$ cat src/rtl/gpr_dump_tx.sv
//============================================================================
// Module      : gpr_dump_tx
// Description : Walks every general-purpose register through a spare read
//               port and streams {index, value} pairs over valid/ready.
// Revision    : 1.0 - initial release
//============================================================================
`default_nettype none

module gpr_dump_tx #(
    parameter int NREGS = 32,
    parameter int AW    = 5,
    parameter int DW    = 32
) (
    input  logic          clk,
    input  logic          reset,
    input  logic          start,
    output logic          busy,
    output logic [AW-1:0] rf_addr,
    input  logic [DW-1:0] rf_data,
    output logic          out_valid,
    input  logic          out_ready,
    output logic [AW-1:0] out_index,
    output logic [DW-1:0] out_data,
    output logic          out_last,
    output logic          done
);

    localparam logic [1:0] c_ST_IDLE  = 2'd0;
    localparam logic [1:0] c_ST_FETCH = 2'd1;
    localparam logic [1:0] c_ST_SEND  = 2'd2;
    localparam logic [1:0] c_ST_DONE  = 2'd3;

    localparam logic [AW-1:0] c_LAST_IDX = AW'(NREGS - 1);

    logic [1:0]    r_state;
    logic [1:0]    w_state_nxt;
    logic [AW-1:0] r_idx;
    logic [AW-1:0] w_idx_nxt;
    logic          w_capture;
    logic [AW-1:0] r_out_index;
    logic [DW-1:0] r_out_data;
    logic          r_out_last;

    always_comb begin
        w_state_nxt = r_state;
        w_idx_nxt   = r_idx;
        w_capture   = 1'b0;
        case (r_state)
            c_ST_IDLE: begin
                if (start) begin
                    w_idx_nxt   = '0;
                    w_state_nxt = c_ST_FETCH;
                end
            end
            c_ST_FETCH: begin
                w_capture   = 1'b1;
                w_state_nxt = c_ST_SEND;
            end
            c_ST_SEND: begin
                if (out_ready) begin
                    if (r_out_last) begin
                        w_state_nxt = c_ST_DONE;
                    end else begin
                        w_idx_nxt   = r_idx + AW'(1);
                        w_state_nxt = c_ST_FETCH;
                    end
                end
            end
            c_ST_DONE: begin
                w_state_nxt = c_ST_IDLE;
            end
            default: begin
                w_state_nxt = c_ST_IDLE;
            end
        endcase
    end

    // The read address is the index register itself, so it only moves on
    // entry to a dump or after a handshake.
    always_ff @(posedge clk) begin
        if (reset) begin
            r_state     <= c_ST_IDLE;
            r_idx       <= '0;
            r_out_index <= '0;
            r_out_data  <= '0;
            r_out_last  <= 1'b0;
        end else begin
            r_state <= w_state_nxt;
            r_idx   <= w_idx_nxt;
            if (w_capture) begin
                r_out_index <= r_idx;
                r_out_data  <= rf_data;
                r_out_last  <= (r_idx == c_LAST_IDX);
            end
        end
    end

    assign busy      = (r_state != c_ST_IDLE);
    assign out_valid = (r_state == c_ST_SEND);
    assign done      = (r_state == c_ST_DONE);
    assign rf_addr   = r_idx;
    assign out_index = r_out_index;
    assign out_data  = r_out_data;
    assign out_last  = r_out_last;

endmodule

`default_nettype wire

$ cat config.mk
export PLATFORM = asap7
export DESIGN_NAME = gpr_dump_tx
export DESIGN_NICKNAME = d
export VERILOG_FILES = /design/src/rtl/gpr_dump_tx.sv
export SDC_FILE = /design/constraint.sdc
export NUM_CORES = 1
export LEC_CHECK = 0
export BUFFER_PORTS_ARGS = -buffer_cell BUFx2_ASAP7_75t_R
export CAP_MARGIN = 20
export CELL_PAD_IN_SITES_DETAIL_PLACEMENT = 1
export CELL_PAD_IN_SITES_GLOBAL_PLACEMENT = 1
export CORE_MARGIN = 1.2
export CORE_UTILIZATION = 41
export CORNER = BC
export DETAILED_ROUTE_END_ITERATION = 10
export PLACE_DENSITY = 0.95
export SLEW_MARGIN = 0
export SYNTH_ARGS = -nofsm -noshare
export SYNTH_HDL_FRONTEND = slang
export SYNTH_SLANG_ARGS = --single-unit
$ cat constraint.sdc
# times in ps, capacitances in fF
create_clock -name clk -period 360 [get_ports clk]
set_input_delay 90 -clock clk [delete_from_list [all_inputs] [get_ports clk]]
set_output_delay 90 -clock clk [all_outputs]
set_load 0.5 [all_outputs]
[After elaboration in Yosys (flattened, before gate mapping)]
Cells that the tools add are included.
Storage, ports and cells
  register bits: 45
  bits of input ports: 36
  output and inout port bits: 46
  word-level logic and storage cells: 27
Operators by class
  add/subtract/negate cells: 1
  eq/ne operators: 7
  mux-type cells: 9
  reductions and logical operators: 5
Operators by type and width (count)
  $mux 5: 3
  $pmux 5 s2: 1
  $pmux 2 s4: 1
  $mux 2: 3
  $add 5x1->5 const B: 1
  $eq 5x5->1 const B: 1
  $eq 2x2->1 const B: 2
  $ne 2x2->1 const B: 2
  $reduce_and 4->1: 1
  $reduce_bool 2->1: 2
  $eq 2x1->1 const B: 1
  $logic_not 2->1: 1
  $ne 2x1->1 const B: 1
  $reduce_and 2->1: 1
  $mux 1: 1

[Longest topological paths before layout]
  word-level depth: 4
  depth in mapped cells: 5
  depth with buffers taken out: 4

[Least setup slack after synthesis]
Ideal clock, no wire load.
  path kind: input to register
  from: input port reset
  to: register r_out_data[13], in the netlist out_data[13]
  setup time: 10.1 ps
  arrival: 172.7 ps
  required time: 349.9 ps
  slack: 177.2 ps
  stages: 4
  path buffers: 2
  cell sequence: BUFx2 > INVx1 > BUFx2 > OA211x2
RTL lines
  start: declaration: RTL line 15  | input logic reset,
  end signal: assignment: RTL line 92  | r_out_data <= rf_data;
  end: declaration: RTL line 41  | logic [DW-1:0] r_out_data;
No word-level cell between the ends.

[Worst setup path in the final report]
  from: register r_state[1]
  to: output port out_valid
Between the ends
  word-level cells in the longest chain between the ends: 1
Ends and longest elaborated chain
  start: declaration: RTL line 35  | logic [1:0] r_state;
  start signal: assignment: RTL line 82  | r_state <= c_ST_IDLE;
  start signal: assignment: RTL line 88  | r_state <= w_state_nxt;
  $eq 2x2->1: RTL line 99  | assign out_valid = (r_state == c_ST_SEND);
  end: declaration: RTL line 20  | output logic out_valid,
Every way passes these cells.

==> results.txt <==
The maximum fanout along the worst path is 35. The wire length of the first global-routing pass came out at between 1000 and 1500 um. The aggregate negative setup slack is 0 ps.

The top achievable clock speed came out at approximately 3300 MHz. The class of the tightest hold or removal check is reg2reg. The floorplan step defined a die boundary enclosing ~110 um^2. The total cell area at the placement stage came out at roughly 34 um^2. The signed area change from the synthesized netlist to the final layout is 23.1%. The worst setup path startpoint is r_state[1]. The number of register bits inferred by synthesis is 45. The number of nets in the layout is ~330. The half-perimeter wire length of the detailed placement result is approximately 490 um. The per-cell routed wire length is between 1.5 and 2 um. The overall routing resource usage came out at around 6.9%. The peak supply drop is about 2.5 mV. The critical path goes through INVx4 -> AND2x4 -> BUFx2.

In this run the horizontal extent of the chip is roughly 11 um. Subtracting the final worst setup slack from the clock period gives around 300 ps. Clock-pin slew was measured on the worst setup and hold paths at 30 ps. The worst-case clock skew is approximately 3.6 ps.

Following the worst setup path forward leads to its endpoint at out_valid. Registers take ~13 um^2. Setup repair after global routing left no endpoint under its margin. The pin count of the biggest net entering global routing is 43.

The post-synthesis average cell area came out at 0.129 um^2. The slack of the worst reg-to-reg path came out at about 140 ps. Global routing finished with a remaining overflow of 0. The cell with the largest stage delay on the worst path is DFFHQNx1. The quantity of hold-fixing buffers added after cts came out at 0. The number of clock sinks is 45. The share of the clock period used by the worst path is between 80% and 90%. When the netlist entered floorplanning its net count stood at between 200 and 300. The fraction of layout instances using a drive strength above 1 is between 40% and 50%. Buffers inserted during clock tree synthesis total 5.

The overall via count from detail_route came out at around 2200. The via count of the first global-routing pass is approximately 2300. The multi-input gate area in the final layout is ~11 um^2. The run finished with clean final reports. The number of H-tree levels came out at 2. The number of port buffers came out at between 80 and 90. In this run the critical register-to-register path is captured at out_data[26]. The type of the worst setup path is reg2out.

The area of the core region came out at about 66 um^2. The cell area that synthesis handed to floorplanning was 28.2 um^2. The aggregate routed wire length is 646 um.

Summing all non-filler instances in the final layout gives an area of roughly 35 um^2. For this run, the register share of the synthesized area comes to 46.6%. The initial core utilization came out at a little over two fifths. The logic depth of the worst register-to-register path is 3. Counting along the longest clock path gives a buffer depth of 2.

The clock network latency to the later pin of the worst-skew pair came out at slightly below 40 ps. The worst register-to-register path begins at r_state[0]. The number of warnings reported in the yosys synthesis log came out at 1.

The setup-violating endpoint count in the final report came out at 0. The M4 routed wirelength came out at 60 um. The number of vias per cell after detailed routing came out at around 6.3.

The post-CTS setup buffer count is 0. Dividing total power by cell area gives a power density of between 10000 and 15000 nW/um^2. STA classifies the critical path startpoint as a register.

The number of inserted diodes came out at 0. The count of nets left with antenna violations once routing finished came out at 0. The post-CTS resize count came out at 0. Along the worst hold path, the cell count comes to 2. The floorplan step set the die height to ~11 um. The worst setup path is captured at a primary output. The I/O pin total is 82. For this design the static power due to leakage is 21.1 nW. The count of max-cap constraint violations came out at 0. The congestion estimate from routability-driven global placement came to 0.507. The measured slew at the worst slew-check pin is 171 ps. At the worst endpoint, the arrival time is between 200 and 250 ps. The remaining routing DRC violations came out at 0. The TritonCTS clock tree is done. The number of iterations in the first detailed-routing pass came out at 3.

The floorplan row count came out at 30. The detailed router finished its first iteration with between 60 and 70 violations. The critical path required time came out at ~270 ps. The final-report hold violation count is 0.

The root cell of the clock tree is BUFx2. The worst relative slew slack is 46.7%. The M3 wire length came out at between 200 and 300 um. The post-route M2 wirelength came out at around 240 um. The maximum single-stage delay on the critical path came out at 81 ps. The fill cell instance count of the final layout is about 500.

The final count of pins violating max slew came out at 0. After synthesis, the netlist uses 22 different library cells. The synthesized instance count is about 220.
cells in the mapped netlist (all sizes together):
cell type,instances,area share (%)
BUF,17,6.4
DFFHQN,45,47
INV,48,7.7
OA31,1,0.78
AND2,5,1.8
NAND3,1,0.57
AOI21,1,0.41
OR3,36,11
OR2,2,0.62
AO32,4,1.9
OA211,38,16
NOR2,5,1.6
AND3,1,0.31
NAND2,4,1.2
AO21,11,3.4
layer usage:
layer / vias up / GRT usage [%] / share of wire (%)
M7: - / 0 / 0
M5: 0 / 2.98 / 7.1
M3: 128 / 13.8 / 46
M4: 53 / 2.94 / 9.3
M1: 874 / - / -
M2: 1162 / 13.9 / 37
M6: 0 / 0 / 0
through the flow:
stage	hold WS, ps	cells	worst slack (ps)	power [W]	utilization (%)
floorplan	48.7	219	177	0.000277	-
global placement	51.2	344	108	0.000300	51.3
detailed placement	51.3	344	109	0.000301	51.3
CTS	52.7	351	60.1	0.000382	52.2
global route	53.6	351	51.3	0.000391	52.2
finish	52.7	351	61.5	0.000380	52.2
worst max-delay path: cells and delay by family (launching register included):
kind / cells / cell delay [ps]
DFF: 1 / 81
buffers and inverters: 2 / 52
and+or+nand+nor: 1 / 30
worst min-delay path by stage:
stage	start	to	slack, ps
2_1_floorplan	out_last	out_last	49
3_3_place_gp	out_data[27]	out_data[27]	51
3_5_place_dp	out_data[17]	out_data[17]	51
4_1_cts	out_data[10]	out_data[10]	53
5_1_grt	out_data[13]	out_data[13]	54
6_report	out_data[12]	out_data[12]	53
layout make-up:
class                   instances  share of cell area (%)
flip-flops and latches         45                    37.8
multi-input cells             109                    32.0
repair buffers                 82                    17.3
inverters                      48                    6.22
well taps                      60                    5.04
clock buffers                   7                    1.60
registers in the layout, summed over array words and instances (netlist names):
signal,flops
r_state,2
out_data,32
out_last,1
rf_addr,5
out_index,5
power breakdown:
part,leakage [nW],internal (W),switching (W)
clock network,0.348,0.0000291,0.0000582
logic,13.5,0.0000446,0.0000335
registers,7.33,0.000208,0.00000736
total,21.1,0.000281,0.0000991
placed cells by master (no fill, tap or decap), types with 2 or more instances in the layout:
master	n
AND2x2	4
AO21x1	11
AO32x2	4
BUFx2	87
DFFHQNx1	45
INVx1	46
NAND2x1	4
NOR2x1	5
OA211x2	38
OR2x2	2
OR3x1	36
cells by family after synthesis:
group           share of synthesized area [%]
buf+inv                                  14.0
compound gates                           22.2
simple gates                             17.2
flops                                    46.6
No activity file was read; power rests on OpenSTA's default activity.
